`src/rtl/snake_pkg.sv`:
```
// snake_pkg
// Shared definitions for the snake-body engine: direction and state
// encodings, default grid size, the barrier cell list and the initial
// head position. Also carries small helpers used by the engine and the
// next-head calculator.
package snake_pkg;

    // Direction encoding. Opposite directions differ only in bit 1.
    typedef enum logic [1:0] {
        DIR_UP    = 2'd0,
        DIR_RIGHT = 2'd1,
        DIR_DOWN  = 2'd2,
        DIR_LEFT  = 2'd3
    } dir_t;

    // Game-body state encoding, also driven straight out on state_o.
    typedef enum logic [1:0] {
        ST_IDLE = 2'd0,
        ST_RUN  = 2'd1,
        ST_DEAD = 2'd2
    } state_t;

    localparam int GRID_W = 10;
    localparam int GRID_H = 8;

    // Barrier cells, packed 4 bits per cell: (3,2) (4,2) (5,2) (6,2).
    localparam int NUM_BARRIERS = 4;
    localparam logic [4*NUM_BARRIERS-1:0] BARRIER_X = {4'd6, 4'd5, 4'd4, 4'd3};
    localparam logic [4*NUM_BARRIERS-1:0] BARRIER_Y = {4'd2, 4'd2, 4'd2, 4'd2};

    localparam logic [3:0] INIT_HEAD_X = 4'd2;
    localparam logic [3:0] INIT_HEAD_Y = 4'd4;

    // True when a is the exact opposite of b.
    function automatic logic is_reverse(input dir_t a, input dir_t b);
        return a == dir_t'(b ^ 2'd2);
    endfunction

    // True when the signed candidate cell lands on any barrier cell.
    function automatic logic is_barrier(input logic signed [4:0] x,
                                        input logic signed [4:0] y);
        logic hit;
        hit = 1'b0;
        for (int k = 0; k < NUM_BARRIERS; k++) begin
            if (x == $signed({1'b0, BARRIER_X[4*k +: 4]}) &&
                y == $signed({1'b0, BARRIER_Y[4*k +: 4]}))
                hit = 1'b1;
        end
        return hit;
    endfunction

endpackage

```
`src/rtl/snake_next_head.sv`:
```
// snake_next_head
// Combinational next-head calculator. Moves the head one cell along the
// given direction using 5-bit signed arithmetic so that stepping off the
// left or top edge produces -1, then flags wall and barrier hits.
// Ports:
//   head_x, head_y   current head cell
//   dir              direction to move (snake_pkg::dir_t encoding)
//   nh_x, nh_y       candidate head cell, signed
//   wall_hit         candidate lies outside the grid
//   barrier_hit      candidate lies on a barrier cell
module snake_next_head #(
    parameter int GRID_W = snake_pkg::GRID_W,
    parameter int GRID_H = snake_pkg::GRID_H
) (
    input  logic [3:0]        head_x,
    input  logic [3:0]        head_y,
    input  logic [1:0]        dir,
    output logic signed [4:0] nh_x,
    output logic signed [4:0] nh_y,
    output logic              wall_hit,
    output logic              barrier_hit
);
    import snake_pkg::*;

    localparam logic signed [4:0] X_MAX = 5'(GRID_W - 1);
    localparam logic signed [4:0] Y_MAX = 5'(GRID_H - 1);

    // Step one cell on the committed axis, then classify the result.
    always_comb begin
        nh_x = $signed({1'b0, head_x});
        nh_y = $signed({1'b0, head_y});
        case (dir_t'(dir))
            DIR_UP:    nh_y = nh_y - 5'sd1;
            DIR_RIGHT: nh_x = nh_x + 5'sd1;
            DIR_DOWN:  nh_y = nh_y + 5'sd1;
            default:   nh_x = nh_x - 5'sd1;
        endcase
        wall_hit    = (nh_x < 5'sd0) || (nh_x > X_MAX) ||
                      (nh_y < 5'sd0) || (nh_y > Y_MAX);
        barrier_hit = is_barrier(nh_x, nh_y);
    end

endmodule

```
`src/rtl/snake_body.sv`:
```
// snake_body
// Snake-body state engine. On each move tick in RUN it advances the head,
// shifts the body, applies fruit growth or poison shrink, and detects death
// from walls, barriers and self-collision. Slots at or beyond the current
// length always mirror the tail so the display never shows stale cells.
// Ports:
//   clk, rst                      clock, synchronous active-high reset
//   start                         reload the init image and enter RUN
//   step                          one-cycle move tick
//   dir_in, dir_valid             requested direction and its qualifier
//   fruit_x/y, poison_x/y         item cells
//   snake_x_o, snake_y_o          packed segment coords, segment 0 = head
//   length_o                      current length
//   eat_o, poison_o               one-cycle item pulses
//   dead_o, state_o               DEAD level and FSM state
module snake_body #(
    parameter int MAX_LEN  = 10,
    parameter int GRID_W   = snake_pkg::GRID_W,
    parameter int GRID_H   = snake_pkg::GRID_H,
    parameter int INIT_LEN = 3
) (
    input  logic                 clk,
    input  logic                 rst,
    input  logic                 start,
    input  logic                 step,
    input  logic [1:0]           dir_in,
    input  logic                 dir_valid,
    input  logic [3:0]           fruit_x,
    input  logic [3:0]           fruit_y,
    input  logic [3:0]           poison_x,
    input  logic [3:0]           poison_y,
    output logic [4*MAX_LEN-1:0] snake_x_o,
    output logic [4*MAX_LEN-1:0] snake_y_o,
    output logic [3:0]           length_o,
    output logic                 eat_o,
    output logic                 poison_o,
    output logic                 dead_o,
    output logic [1:0]           state_o
);
    import snake_pkg::*;

    localparam logic [3:0] MAX_LEN_L  = 4'(MAX_LEN);
    localparam logic [3:0] INIT_LEN_L = 4'(INIT_LEN);

    state_t            state_r, state_nx;
    dir_t              dir_r, dir_nx, dir_req_r, dir_req_nx, step_dir;
    logic [3:0]        seg_x_r  [MAX_LEN];
    logic [3:0]        seg_y_r  [MAX_LEN];
    logic [3:0]        seg_x_nx [MAX_LEN];
    logic [3:0]        seg_y_nx [MAX_LEN];
    logic [3:0]        init_x   [MAX_LEN];
    logic [3:0]        init_y   [MAX_LEN];
    logic [3:0]        sh_x     [MAX_LEN];
    logic [3:0]        sh_y     [MAX_LEN];
    logic [3:0]        mv_x     [MAX_LEN];
    logic [3:0]        mv_y     [MAX_LEN];
    logic [3:0]        len_r, len_nx, len_step, tail_idx;
    logic              eat_r, eat_nx, poison_r, poison_nx;
    logic              dir_ok;
    logic signed [4:0] nh_x, nh_y;
    logic              wall_hit, barrier_hit;
    logic              fruit_hit, poison_hit, grow, self_hit, fatal;

    // Init image: head at INIT_LEN-1 on row 4, body trailing left, unused
    // slots parked on the tail cell.
    always_comb begin
        for (int i = 0; i < MAX_LEN; i++) begin
            if (i < INIT_LEN)
                init_x[i] = INIT_HEAD_X - 4'(i);
            else
                init_x[i] = INIT_HEAD_X - 4'(INIT_LEN - 1);
            init_y[i] = INIT_HEAD_Y;
        end
    end

    // A request that would reverse the committed direction is dropped, so
    // the snake can never fold back onto its own neck. A request arriving
    // with a step applies to that same step.
    assign dir_ok   = dir_valid && !is_reverse(dir_t'(dir_in), dir_r);
    assign step_dir = dir_ok ? dir_t'(dir_in) : dir_req_r;

    snake_next_head #(
        .GRID_W (GRID_W),
        .GRID_H (GRID_H)
    ) u_next_head (
        .head_x      (seg_x_r[0]),
        .head_y      (seg_y_r[0]),
        .dir         (step_dir),
        .nh_x        (nh_x),
        .nh_y        (nh_y),
        .wall_hit    (wall_hit),
        .barrier_hit (barrier_hit)
    );

    // Item and collision classification of the candidate head. The tail
    // slot is excluded from self-collision unless the body is growing,
    // because a non-growing tail vacates its cell on this very step.
    always_comb begin
        fruit_hit  = (nh_x == $signed({1'b0, fruit_x})) &&
                     (nh_y == $signed({1'b0, fruit_y}));
        poison_hit = !fruit_hit &&
                     (nh_x == $signed({1'b0, poison_x})) &&
                     (nh_y == $signed({1'b0, poison_y}));
        grow       = fruit_hit && (len_r < MAX_LEN_L);
        self_hit   = 1'b0;
        for (int j = 0; j < MAX_LEN; j++) begin
            if ((4'(j) < len_r) && (grow || (4'(j) != len_r - 4'd1)) &&
                (nh_x == $signed({1'b0, seg_x_r[j]})) &&
                (nh_y == $signed({1'b0, seg_y_r[j]})))
                self_hit = 1'b1;
        end
        fatal = wall_hit || barrier_hit || self_hit ||
                (poison_hit && (len_r == 4'd1));
    end

    // Shift the body by one slot behind the new head, then re-park every
    // slot past the new tail onto the tail cell.
    always_comb begin
        if (grow)
            len_step = len_r + 4'd1;
        else if (poison_hit)
            len_step = len_r - 4'd1;
        else
            len_step = len_r;
        tail_idx = len_step - 4'd1;
        sh_x[0]  = nh_x[3:0];
        sh_y[0]  = nh_y[3:0];
        for (int i = 1; i < MAX_LEN; i++) begin
            sh_x[i] = seg_x_r[i-1];
            sh_y[i] = seg_y_r[i-1];
        end
        for (int i = 0; i < MAX_LEN; i++) begin
            if (4'(i) > tail_idx) begin
                mv_x[i] = sh_x[tail_idx];
                mv_y[i] = sh_y[tail_idx];
            end else begin
                mv_x[i] = sh_x[i];
                mv_y[i] = sh_y[i];
            end
        end
    end

    // Next-state logic. start re-initialises from any state and wins over
    // a coincident step; steps only act in RUN, and a fatal step freezes
    // the body and moves to DEAD without any item pulse.
    always_comb begin
        state_nx   = state_r;
        dir_nx     = dir_r;
        dir_req_nx = dir_req_r;
        seg_x_nx   = seg_x_r;
        seg_y_nx   = seg_y_r;
        len_nx     = len_r;
        eat_nx     = 1'b0;
        poison_nx  = 1'b0;
        if (dir_ok)
            dir_req_nx = dir_t'(dir_in);
        if (start) begin
            state_nx   = ST_RUN;
            dir_nx     = DIR_RIGHT;
            dir_req_nx = DIR_RIGHT;
            seg_x_nx   = init_x;
            seg_y_nx   = init_y;
            len_nx     = INIT_LEN_L;
        end else if ((state_r == ST_RUN) && step) begin
            dir_nx = step_dir;
            if (fatal) begin
                state_nx = ST_DEAD;
            end else begin
                seg_x_nx  = mv_x;
                seg_y_nx  = mv_y;
                len_nx    = len_step;
                eat_nx    = fruit_hit;
                poison_nx = poison_hit;
            end
        end
    end

    // State register; reset loads the init image and parks in IDLE.
    always_ff @(posedge clk) begin
        if (rst) begin
            state_r   <= ST_IDLE;
            dir_r     <= DIR_RIGHT;
            dir_req_r <= DIR_RIGHT;
            seg_x_r   <= init_x;
            seg_y_r   <= init_y;
            len_r     <= INIT_LEN_L;
            eat_r     <= 1'b0;
            poison_r  <= 1'b0;
        end else begin
            state_r   <= state_nx;
            dir_r     <= dir_nx;
            dir_req_r <= dir_req_nx;
            seg_x_r   <= seg_x_nx;
            seg_y_r   <= seg_y_nx;
            len_r     <= len_nx;
            eat_r     <= eat_nx;
            poison_r  <= poison_nx;
        end
    end

    // Pack the segment registers onto the display buses.
    for (genvar g = 0; g < MAX_LEN; g++) begin : g_pack
        assign snake_x_o[4*g +: 4] = seg_x_r[g];
        assign snake_y_o[4*g +: 4] = seg_y_r[g];
    end

    assign length_o = len_r;
    assign eat_o    = eat_r;
    assign poison_o = poison_r;
    assign dead_o   = (state_r == ST_DEAD);
    assign state_o  = state_r;

endmodule

```
`config.mk`:
```
export PLATFORM = asap7
export DESIGN_NAME = snake_body
export DESIGN_NICKNAME = d
export VERILOG_FILES = /design/src/rtl/snake_pkg.sv /design/src/rtl/snake_next_head.sv /design/src/rtl/snake_body.sv
export SDC_FILE = /design/constraint.sdc
export NUM_CORES = 1
export LEC_CHECK = 0
export BUFFER_PORTS_ARGS = -buffer_cell BUFx2_ASAP7_75t_R
export CAP_MARGIN = 20
export CELL_PAD_IN_SITES_DETAIL_PLACEMENT = 0
export CELL_PAD_IN_SITES_GLOBAL_PLACEMENT = 1
export CORE_ASPECT_RATIO = 1.25
export CORE_MARGIN = 1
export CORE_UTILIZATION = 47
export CORNER = TC
export CTS_CLUSTER_DIAMETER = 8
export DETAILED_ROUTE_END_ITERATION = 6
export PLACE_DENSITY = 0.84
export REMOVE_ABC_BUFFERS = 1
export SYNTH_ARGS = -nofsm -noshare
export SYNTH_HDL_FRONTEND = slang
export SYNTH_HIERARCHICAL = 1
export SYNTH_MINIMUM_KEEP_SIZE = 0
export SYNTH_SLANG_ARGS = --single-unit
```
`constraint.sdc`:
```
# times in ps, capacitances in fF
create_clock -name clk -period 903 [get_ports clk]
set_input_delay 90.3 -clock clk [delete_from_list [all_inputs] [get_ports clk]]
set_output_delay 90.3 -clock clk [all_outputs]
set_load 0.5 [all_outputs]
```
Word level (Yosys, flattened, before mapping)
Cells that the tools add are included.
{ "totals": {"n_memories": 0, "regBits": 92, "mem_bits_rw": 0, "in_bits": 23, "latch_bits": 0, "romBits": 0} }
{ "op_classes": {"div_mod_pow": 0, "n_addsub": 7, "n_bitwise": 4, "mux": 46, "n_eq_ne": 44, "reduce_logical": 69, "order_cmp": 25, "shift": 0, "n_mul": 0} }
{ "op_table": {"columns": ["cell", "n"], "rows": [
  ["== test 5 bit", 24],
  ["two-way mux 4 bit", 24],
  ["logical AND 1 bit", 41],
  ["binary-select mux 4 bit (select 4 bit)", 2],
  ["one-hot mux 5 bit (2 select lines)", 2],
  ["two-way mux 1 bit", 17],
  ["> comparator 3 x 4 -> 1 bit (first input constant)", 4],
  ["logical OR 1 bit", 16],
  ["less-than comparator 3 x 4 -> 1 bit (first input constant)", 4],
  ["!= test 3 x 4 -> 1 bit (first input constant)", 4],
  ["== test 5 x 4 -> 1 bit (second input constant)", 3],
  ["adder 4 x 1 -> 5 bit (second input constant)", 2],
  ["== test 5 x 3 -> 1 bit (second input constant)", 2],
  ["less-than comparator 5 x 1 -> 1 bit (second input constant)", 2],
  ["subtractor 4 x 1 -> 5 bit (second input constant)", 2],
  ["> comparator 2 x 4 -> 1 bit (first input constant)", 2],
  ["> comparator 4 bit (first input constant)", 2],
  ["less-than comparator 1 x 4 -> 1 bit (first input constant)", 2],
  ["less-than comparator 2 x 4 -> 1 bit (first input constant)", 2],
  ["less-than comparator 4 bit (first input constant)", 2],
  ["!= test 2 x 4 -> 1 bit (first input constant)", 2],
  ["!= test 4 bit (first input constant)", 2],
  ["subtractor 4 x 1 -> 4 bit (second input constant)", 2],
  ["AND reduction 2 bit", 3],
  ["other kinds (20)", 27]
]} }

Depth between registers and ports, before layout
Gate-level depths: netlist of the first run.
{ "depth": {"depth_word": 30, "mapped_depth": 26, "depth_no_buf": 21} }

Cells and area by module
Netlist of the first run, hierarchy kept.
{ "modules_own_cells": {"columns": ["mod", "n_inst", "area_per_inst_um2", "cells_each"], "rows": [
  ["snake_body", 1, 112.237, 903],
  ["snake_next_head", 1, 5.701, 56]
]} }

Worst setup path before layout of the first run
No wires, ideal clock.
{ "synth_timing": {"path_kind": "input to register", "from": "input dir_in[1]", "to": "register seg_x_r (netlist bit snake_x_o[30])", "stages": 25, "path_slack_ps": 48.2, "n_path_buf": 5, "arrival_ps": 833.7, "required_ps": 881.9, "cell_sequence": "XOR2x2 OA22x2 OA21x2 INVx1 BUFx6f AND2x2 INVx1 FAx1 FAx1 AND2x2 AO21x1 BUFx2 BUFx3 XOR2x2 OR3x1 OR3x1 OA211x2 AO221x1 BUFx2 XOR2x2 AND2x2 OAI21x1 OA211x2 BUFx3 AOI21x1"} }
{ "synth_lines": {"columns": ["item", "line", "source"], "rows": [
  ["start, declared", "snake_body.sv:26", "input logic [1:0] dir_in,"],
  ["end signal, assigned", "snake_body.sv:184", "seg_x_r <= init_x;"],
  ["end signal, assigned", "snake_body.sv:193", "seg_x_r <= seg_x_nx;"],
  ["end, declared", "snake_body.sv:47", "logic [3:0] seg_x_r [MAX_LEN];"]
]} }

==> flow_summary.yaml, run 1 <==
setup_path:
  crit_type: "reg2reg"
  cp.required_ps: 967
  r2r.worst_path.cells: 20
  crit_path_max_incr_delay_ps: 68
  rrSetupSlack_ps: 42
  critPathLaunchType: "flop"
  cp_top_family: "compound AO/OA/AOI/OAI gates"
  critical_path_peak_fanout: 43
  reg2reg_to: "snake_y_o[36]$_SDFFE_PP0P_"
  crit_path_end_kind: "flop"
  path_cells: "XOR2x2, OA22x2, OA21x2, INVx1, INVx2, AND2x2, FAx1, FAx1, INVx1, OA21x2, BUFx3, OA222x2, AND2x2, AO21x1, AOI211x1, BUFx10, OA211x2, AO21x1, AO222x2, OA211x2"
  reg2reg_from: "dir_r[1]$_SDFFE_PP0P_"
  path_buf_inv: 5
  arrival_ps: 925
  crit_path_top_delay_cell: "DFFHQNx1"
synth:
  yosysWarnings: 33
  seq_area_frac_synth_pct: 22.75
  synthFlopType: "DFFHQNx1"
  netlist.area_leader.share_pct: 22.75
  ys_types: 44
  synth_area_leaders: "DFFHQNx1, XNOR2x2, AO21x1"
  async_flop_share_pct: 0
  synth_comb_area_leader: "compound AO/OA/AOI/OAI gates"
  synth.avg_cell_area_um2: 0.1230
  synth_simple_gate_area_share_pct: 21.26
  synth_xor_area_share_pct: 13.67
  synth_common_cells: "INVx1, DFFHQNx1, AO21x1"
  netlist_instances: 959
  synth-compound-area-share_pct: 32.08
  synth_area_um2: 117.9
  synth_top_cell_by_area: "DFFHQNx1"
  synthAdderAreaFrac_pct: 0.6923
  yosysMostFrequentCell: "INVx1"
  synth-seq-cells: 92
power:
  finalPower_mw: 0.3808
  combPwrFrac_pct: 39.1
  cellInternalPower_mw: 0.2516
  seq_power_share_pct: 35.2
  p_sw_mw: 0.1292
  clkPwrFrac_pct: 25.7
  peakVddDrop_uv: 992.4
  leakage_nw: 124.5
  p_per_area_nw_per_um2: 2955
  swShare_pct: 33.92
run_status:
  status: "completed"
routing:
  drtPass1Iterations: 5
  ant_nets: 0
  m4WireLength_um: 372
  drt_iter0_drc: 307
  wl_m3_mm: 1.809
  drc: 0
  wl_m2_mm: 1.261
  wl_per_cell_um: 3.045
  routed_wl_mm: 3.556
  vias: 9985
  vias_per_cell: 8.549
placed_design:
  dpl.hpwl_mm: 2.625
  io_buffers: 111
  dpl-instance-area_um2: 126.4
  dp_cells: 1152
  place_ws_ps: 18.04
  place_congestion: 0.6341
clock_network:
  cts_tree: "done"
  numCtsBuffers: 9
  post_cts_resized: 0
  cts_root_buf: "BUFx4"
  holdBufCountCts: 0
  cts_sinks: 92
  clockBufferDepth: 2
  clk_latency_ps: 69
  postCtsSetupBuffers: 0
  h-tree-depth: 3
  clk_pin_slew_worst_paths_ps: 29
sta:
  slew-limit-headroom_pct: 17.90
  fmax_mhz: 1161
  rsz0062_at_grt: "no"
  timing.final.ws_setup_ps: 41.77
  worst_slew_pin_slew_ps: 262.7
  setup_viol: 0
  slew_viol_final: 0
  finClkSkew_ps: 4.995
  finalCriticalPeriod_ps: 861.2
  tns_ps: 0
  hold_viol_final: 0
  fin_crit_sh_pct: 95.37
floorplan:
  die_x_um: 16.17
  start_util_pct: 47.68
  rows: 65
  num_io_pins: 112
  die-area_um2: 318.7
  fp.dieH_um: 19.71
  fp.coreArea_um2: 247.4
finish:
  area_delta_synth_final_pct: 9.284
  antenna_cells: 0
  fin_nets: 1060
  instances_no_fill: 1168
  fin_area_um2: 128.9
  layout-drive-gt1-share_pct: 39.98
global_routing:
  grt_first_pass_wirelength_mm: 5.143
  grt_max_degree: 61
  grt-ovfl-total: 0
  grt_pass1_vias: 8630
  grtUsageTotal_pct: 13.23
min_path:
  min_path_type: "in2reg"
  hp-start: "rst"
  whs_endpoint: "state_o[0]$_SDFFE_PP0P_"
  whs_path_depth: 2
job:
  maxCapViolCount: 0
-- sequential cells by signal, indices dropped and copies added (netlist names) --
signal     count
dir_r          2
eat_o          1
dir_req_r      2
length_o       4
snake_y_o     40
state_o        2
poison_o       1
snake_x_o     40
-- cell families after synthesis --
kind of cell | after synthesis
flops | 92
buf+inv | 193
simple gates | 267
compound gates | 303
xor+xnor | 100
fa+ha+maj | 4
-- stage by stage --
step | utilization [%] | hold slack, ps
after floorplan | - | 52.16
after global placement | 51.11 | 54.01
after detailed placement | 51.11 | 54.96
after CTS | 52.11 | 30.07
after global routing | 52.11 | 27.02
final | 52.11 | 31.81
-- final cells by class --
class	instances	area [um2]
Inverter	120	5.263
Tap cell	130	3.791
Fill cell	1340	118.5
Multi-Input combinational cell	674	79.85
Timing Repair Buffer	136	10.69
Sequential cell	92	26.83
Clock buffer	16	2.464
-- how the worst max path moves through the flow --
stage / slack [ps] / start / cells after the start / to
final: 42 / dir_r[1]$_SDFFE_PP0P_ / 20 / snake_y_o[36]$_SDFFE_PP0P_
after global routing: 26 / dir_r[1]$_SDFFE_PP0P_ / 21 / snake_x_o[29]$_SDFFE_PP0P_
after CTS: 55 / dir_r[1]$_SDFFE_PP0P_ / 21 / snake_y_o[7]$_SDFFE_PP0P_
after detailed placement: 18 / dir_in[1] / 22 / snake_x_o[29]$_SDFFE_PP0P_
after global placement: 21 / dir_in[1] / 22 / snake_y_o[7]$_SDFFE_PP0P_
after floorplan: -425 / dir_in[1] / 20 / snake_x_o[36]$_SDFFE_PP0P_
-- power groups by stage --
stage / Clock (mW) / Combinational (mW) / Sequential, mW
final: 0.0978 / 0.149 / 0.134
after global routing: 0.101 / 0.154 / 0.134
after CTS: 0.0969 / 0.147 / 0.134
after detailed placement: 0 / 0.147 / 0.139
after global placement: 0 / 0.147 / 0.139
after floorplan: 0 / 0.118 / 0.138
-- layout by cell type, fill, tap and decap left out, types with 3 or more instances in the layout --
master and count:
INVx1 119, BUFx2 113, DFFHQNx1 92, AO21x1 72
XNOR2x2 59, NAND2x1 53, AND2x2 44, OA211x2 44
OR3x1 41, XOR2x2 35, AOI21x1 34, OA21x2 31
AO221x1 30, OR2x2 28, NOR2x1 23, OR4x1 22
BUFx3 20, AND4x1 19, AOI221x1 15, AND3x1 14
AO22x1 13, AOI22x1 12, AO32x1 11, AOI211x1 10
NOR3x1 9, OAI21x1 9, BUFx4 9, AO211x2 6
AND5x1 6, OA31x2 5, OR5x1 5, XOR2x1 4
BUFx10 4, FAx1 4, OAI22x1 3, BUFx6f 3
-- routing by layer --
| metal | global-route usage, % | part of all wire, % | vias up |
|---|---|---|---|
| M2 | 29.48 | 35 | 5508 |
| M4 | 2.491 | 10 | 118 |
| M5 | 3.493 | 3.1 | 0 |
| M1 | - | - | 3526 |
| M3 | 28.35 | 51 | 833 |
| M7 | 0 | 0 | - |
| M6 | 0 | 0 | 0 |
Power figures use the tool's default switching activity.
==> run 2, diff against run 1 <==
Settings changed: ABC_AREA set to 1.
==> run 2 against run 1 <==
  * Via count rose by 1.7%
  * Routed wire length rose by 1.3%
  * First-iteration DRC count fell by 50%
  * Non-clock buffer count rose by 4
==> flow_summary.yaml, run 2 <==
run_status:
  status: "completed"
min_path:
  hp-start: "rst"
  min_path_type: "in2reg"
  whs_path_depth: 3
routing:
  drtPass1Iterations: 3
  drc: 0
  routed_wl_mm: 3.604
  ant_nets: 0
  wl_m3_mm: 1.934
  drt_iter0_drc: 155
  m4WireLength_um: 308
  wl_per_cell_um: 2.732
  vias_per_cell: 7.696
  wl_m2_mm: 1.260
  vias: 10151
global_routing:
  grt-ovfl-total: 0
  grtUsageTotal_pct: 12.68
  grt_first_pass_wirelength_mm: 5.313
  grt_use_m4_pct: 2.279
  grt_max_degree: 91
  use_m2_pct: 26.79
  groute.layer.m3.usage_pct: 28.85
  grt_pass1_vias: 9277
  busiest_layer: "M3"
sta:
  timing.final.ws_setup_ps: 34.20
  hold_viol_final: 0
  setup_viol: 0
  slew-limit-headroom_pct: 14.14
  fmax_mhz: 1151
  worst_slew_pin_slew_ps: 274.8
  rsz0062_at_grt: "no"
  fin_crit_sh_pct: 96.21
  whs_ps: 38.82
  slew_viol_final: 0
  finClkSkew_ps: 7.250
  finalCriticalPeriod_ps: 868.8
floorplan:
  die-area_um2: 340.7
  fp.dieH_um: 20.39
  fp.coreArea_um2: 264.7
  rows: 67
  start_util_pct: 48.03
  die_x_um: 16.71
  num_io_pins: 112
setup_path:
  critPathLaunchType: "flop"
  crit_path_end_kind: "flop"
  cp.required_ps: 959
  arrival_ps: 925
  r2r.worst_path.cells: 26
  reg2reg_from: "dir_r[0]$_SDFFE_PP1P_"
  critical_path_peak_fanout: 14
  crit_start: "dir_r[0]$_SDFFE_PP1P_"
  crit_type: "reg2reg"
clock_network:
  cts_tree: "done"
  clockBufferDepth: 2
  postCtsSetupBuffers: 0
  clk_pin_slew_worst_paths_ps: 35
  numCtsBuffers: 9
  post_cts_resized: 0
  h-tree-depth: 3
  clk_latency_ps: 72
  cts_sinks: 92
  holdBufCountCts: 0
  cts_root_buf: "BUFx4"
synth:
  seq_area_frac_synth_pct: 21.10
  yosysWarnings: 33
  synth_comb_area_leader: "compound AO/OA/AOI/OAI gates"
  synth_top_cell_by_area: "DFFHQNx1"
  synth_area_leaders: "DFFHQNx1, OAI21x1, AOI21x1"
  synthFlopType: "DFFHQNx1"
  synth_common_cells: "INVx1, NOR2x1, AO21x1"
  synth_xor_area_share_pct: 9.599
  synth.avg_cell_area_um2: 0.1166
  netlist.area_leader.share_pct: 21.10
  synth-compound-area-share_pct: 34.33
  synth_area_um2: 127.1
  ys_types: 40
  synthAdderAreaFrac_pct: 0.6422
  synth-seq-cells: 92
  synth_simple_gate_area_share_pct: 24.99
  async_flop_share_pct: 0
  yosysMostFrequentCell: "INVx1"
  netlist_instances: 1090
power:
  p_per_area_nw_per_um2: 3011
  peakVddDrop_uv: 1209
  leakage_nw: 134.0
job:
  maxCapViolCount: 0
placed_design:
  dpl.hpwl_mm: 2.748
  io_buffers: 111
  place_congestion: 0.6280
  place_ws_ps: -4.163
finish:
  antenna_cells: 0
  fin_nets: 1207
  final_common_cell: "INVx1"
  area_delta_synth_final_pct: 9.966
  final_cell_mix: "INVx1, NOR2x1, BUFx2"
  layout-drive-gt1-share_pct: 31.98
-- run 2: cells by family (layout without fill, tap and decap cells) --
family / count (synthesis) / after routing
buffers and inverters: 206 / 301
AND/OR/NAND/NOR: 311 / 311
XOR/XNOR: 76 / 76
adder cells (fa/ha/maj): 4 / 4
AO/OA/AOI/OAI: 401 / 401
flip-flops: 92 / 92
-- run 2: metrics by stage --
step | power [mW] | instance area, um2 | cells | utilization [%] | setup TNS, ps
finish | 0.4210 | 139.8 | 1319 | 52.81 | 0
detailed placement | 0.3181 | 136.7 | 1303 | 51.63 | -28.21
global route | 0.4303 | 139.8 | 1319 | 52.81 | 0
global placement | 0.3181 | 136.7 | 1303 | 51.63 | 0
floorplan | 0.2865 | 121.9 | 1029 | - | -41336
CTS | 0.4187 | 139.8 | 1319 | 52.81 | 0
-- run 2: area by class of cell --
type	count	area [um2]
Tap cell	134	3.907
Multi-Input combinational cell	792	88.44
Clock buffer	12	2.231
Sequential cell	92	26.83
Timing Repair Buffer	140	10.86
Clock inverter	4	0.8894
Fill cell	1525	124.9
Inverter	145	6.648
-- run 2: report_power, final --
group	leakage [nW]	switching [mW]	total, mW	internal (mW)
registers	20.1	0.00770	0.135	0.128
logic	110	0.103	0.179	0.0762
clock network	3.81	0.0522	0.107	0.0544
total	134	0.163	0.421	0.258
-- run 2: worst paths after layout --
kind,end,slack (ps)
worst max-delay path,snake_y_o[9]$_SDFFE_PP0P_,34
worst min-delay path,state_o[0]$_SDFFE_PP0P_,39
worst max register to register,snake_y_o[9]$_SDFFE_PP0P_,34
worst min register to register,state_o[1]$_SDFFE_PP0P_,63
-- run 2: critical path, cell delays in order, from the launching register on --
cell and delay [ps]:
DFFHQNx1 64, XNOR2x2 39, OA21x2 29, NAND2x1 13, OA21x2 27, INVx1 19
INVx4 13, NOR2x1 16, FAx1 45, FAx1 38, OR2x4 44, AOI21x1 12
INVx1 14, AND2x2 27, XOR2x2 36, NOR3x1 24, NAND2x2 25, NOR2x2 23
NOR2x1 35, OAI21x1 37, NAND2x2 46, NAND2x1 68, NAND2x1 49, INVx1 14
BUFx3 35, OA21x2 35, AOI21x1 11
-- run 2: routing by layer --
metal | share of wire, % | up-vias
M7 | 0 | -
M6 | 0 | 0
M5 | 2.8 | 0
M4 | 8.5 | 90
M3 | 54 | 633
M2 | 35 | 5636
M1 | - | 3792
==> run 3, diff against run 2 <==
Settings changed: SETUP_SLACK_MARGIN set to 50.0.
==> run 3 against run 2 <==
  * Non-clock buffer count up 22
  * Worst hold slack got worse by 0.063 ps
  * Core utilization grew 1.3 points
  * Sequential share of layout area fell by 0.45 points
  * Die area is the same
  * Critical path depth did not move
  * Setup slack improved by 22 ps
  * Register-to-register slack improved by 22 ps
  * Clock-buffer cell count unchanged
  * Combinational power rose by 4%
  * Final cell count increased by 1.7%
  * Via count grew 0.70%
  * Critical endpoint is now snake_x_o[16]$_SDFFE_PP0P_
==> flow_summary.yaml, run 3 (synthesized netlist as in run 2, its figures left out) <==
setup_path:
  reg2reg_from: "dir_r[1]$_SDFFE_PP0P_"
  crit_type: "reg2reg"
  crit_start: "dir_r[1]$_SDFFE_PP0P_"
  rrSetupSlack_ps: 56
  critical_path_peak_fanout: 90
  arrival_ps: 903
  reg2reg_to: "snake_x_o[16]$_SDFFE_PP0P_"
  cp.required_ps: 960
  critPathLaunchType: "flop"
  r2r.worst_path.cells: 26
  crit_path_end_kind: "flop"
finish:
  antenna_cells: 0
  fin_nets: 1230
  final_cell_mix: "INVx1, NOR2x1, BUFx2"
  final_common_cell: "INVx1"
  layout-drive-gt1-share_pct: 33.86
  area_delta_synth_final_pct: 12.58
  instances_no_fill: 1342
routing:
  drtPass1Iterations: 4
  vias_per_cell: 7.617
  ant_nets: 0
  drc: 0
  wl_per_cell_um: 2.706
  vias: 10222
  drt_iter0_drc: 168
  routed_wl_mm: 3.631
clock_network:
  clk_pin_slew_worst_paths_ps: 35
  cts_tree: "done"
  clk_latency_ps: 72
  clockBufferDepth: 2
  holdBufCountCts: 0
  cts_sinks: 92
  cts_root_buf: "BUFx4"
  h-tree-depth: 3
  numCtsBuffers: 9
sta:
  worst_slew_pin_slew_ps: 272.2
  tns_ps: 0
  slew_viol_final: 0
  fin_crit_sh_pct: 93.78
  finalCriticalPeriod_ps: 846.8
  rsz0062_at_grt: "yes"
  setup_viol: 0
  slew-limit-headroom_pct: 14.92
  finClkSkew_ps: 7.083
  whs_ps: 38.76
  fmax_mhz: 1181
  hold_viol_final: 0
global_routing:
  grt_max_degree: 91
  grt_first_pass_wirelength_mm: 5.322
  grt-ovfl-total: 0
  grt_pass1_vias: 9292
  grtUsageTotal_pct: 12.70
floorplan:
  start_util_pct: 48.03
  die-area_um2: 340.7
  num_io_pins: 112
  die_x_um: 16.71
  rows: 67
  fp.coreArea_um2: 264.7
  fp.dieH_um: 20.39
min_path:
  min_path_type: "in2reg"
  whs_endpoint: "state_o[0]$_SDFFE_PP0P_"
  whs_path_depth: 3
  hp-start: "rst"
run_status:
  status: "completed"
power:
  cellInternalPower_mw: 0.2628
  finalPower_mw: 0.4277
  combPwrFrac_pct: 43.5
  peakVddDrop_uv: 1195
  leakage_nw: 141.1
  swShare_pct: 38.52
  clkPwrFrac_pct: 24.9
  seq_power_share_pct: 31.6
  p_per_area_nw_per_um2: 2988
  p_sw_mw: 0.1648
job:
  maxCapViolCount: 0
placed_design:
  dpl.hpwl_mm: 2.748
  io_buffers: 111
  dp_cells: 1303
  place_congestion: 0.6280
==> run 3: what timing repair did <==
| action | CTS | global route |
|---|---|---|
| pin swaps | 2 | 12 |
| hold endpoints to repair | 0 | 0 |
| setup buffers | 3 | 19 |
| gates resized for setup | 1 | 14 |
| endpoints found under the setup margin | 17 | 63 |
| cloned | 0 | 1 |
==> run 3: layer usage <==
metal  wire (um)  global-route usage, %  up-vias
M1             -                      -     3837
M2          1266                  26.78     5687
M3          1962                  28.90      606
M4           309                  2.325       92
M5            93                  2.863        0
M6             0                      0        0
M7             0                      0        -
==> run 3: final cells by class <==
cell class                 count  area, um2
sequential                    92      26.83
clock buffer                  12      2.231
fill                        1512      121.6
tap                          134      3.907
inverter                     145      6.663
clock inverter                 4     0.8894
multi-input combinational    793      89.10
timing repair buffer         162      13.52
==> run 3: power by group through the flow <==
| stage | combinational [mW] | clock, mW | sequential [mW] |
|---|---|---|---|
| 2_1_floorplan | 0.148 | 0 | 0.139 |
| 4_1_cts | 0.179 | 0.106 | 0.135 |
| 6_report | 0.186 | 0.107 | 0.135 |
| 3_3_place_gp | 0.177 | 0 | 0.141 |
| 5_1_grt | 0.192 | 0.109 | 0.136 |
| 3_5_place_dp | 0.177 | 0 | 0.141 |
==> run 3: per-stage QoR <==
| stage | area [um2] | util, % | worst slack (ps) |
|---|---|---|---|
| global placement | 136.7 | 51.63 | 2.361 |
| detailed placement | 136.7 | 51.63 | -4.163 |
| finish | 143.1 | 54.07 | 56.19 |
| CTS | 140.2 | 52.95 | 53.12 |
| global route | 143.1 | 54.07 | 47.34 |
| floorplan | 121.9 | - | -600.8 |
==> run 3: worst max-delay path by stage <==
| stage | endpoint | slack, ps |
|---|---|---|
| 6_report | snake_x_o[16]$_SDFFE_PP0P_ | 56 |
| 3_5_place_dp | snake_x_o[11]$_SDFFE_PP0P_ | -4 |
| 5_1_grt | snake_y_o[38]$_SDFFE_PP1P_ | 47 |
| 2_1_floorplan | snake_x_o[16]$_SDFFE_PP0P_ | -601 |
| 4_1_cts | snake_x_o[33]$_SDFFE_PP0P_ | 53 |
| 3_3_place_gp | snake_x_o[11]$_SDFFE_PP0P_ | 2 |
==> run 3: critical path: stages (launching register included) <==
cell	delay, ps
DFFHQNx1	62
XOR2x2	37
OA21x2	27
NOR2x1	12
AO21x1	30
INVx1	27
NOR2x1	27
FAx1	50
FAx1	40
OR2x4	44
AOI21x1	12
INVx1	14
AND2x2	26
XOR2x2	39
NOR3x2	19
NAND2x2	20
NOR2x2	19
NAND2x2	30
BUFx3	26
NAND2x1	9
NAND2x1	17
OAI21x1	14
NOR2x1	19
NAND3x1	19
BUFx6f	34
AO21x1	60
NOR3x1	15
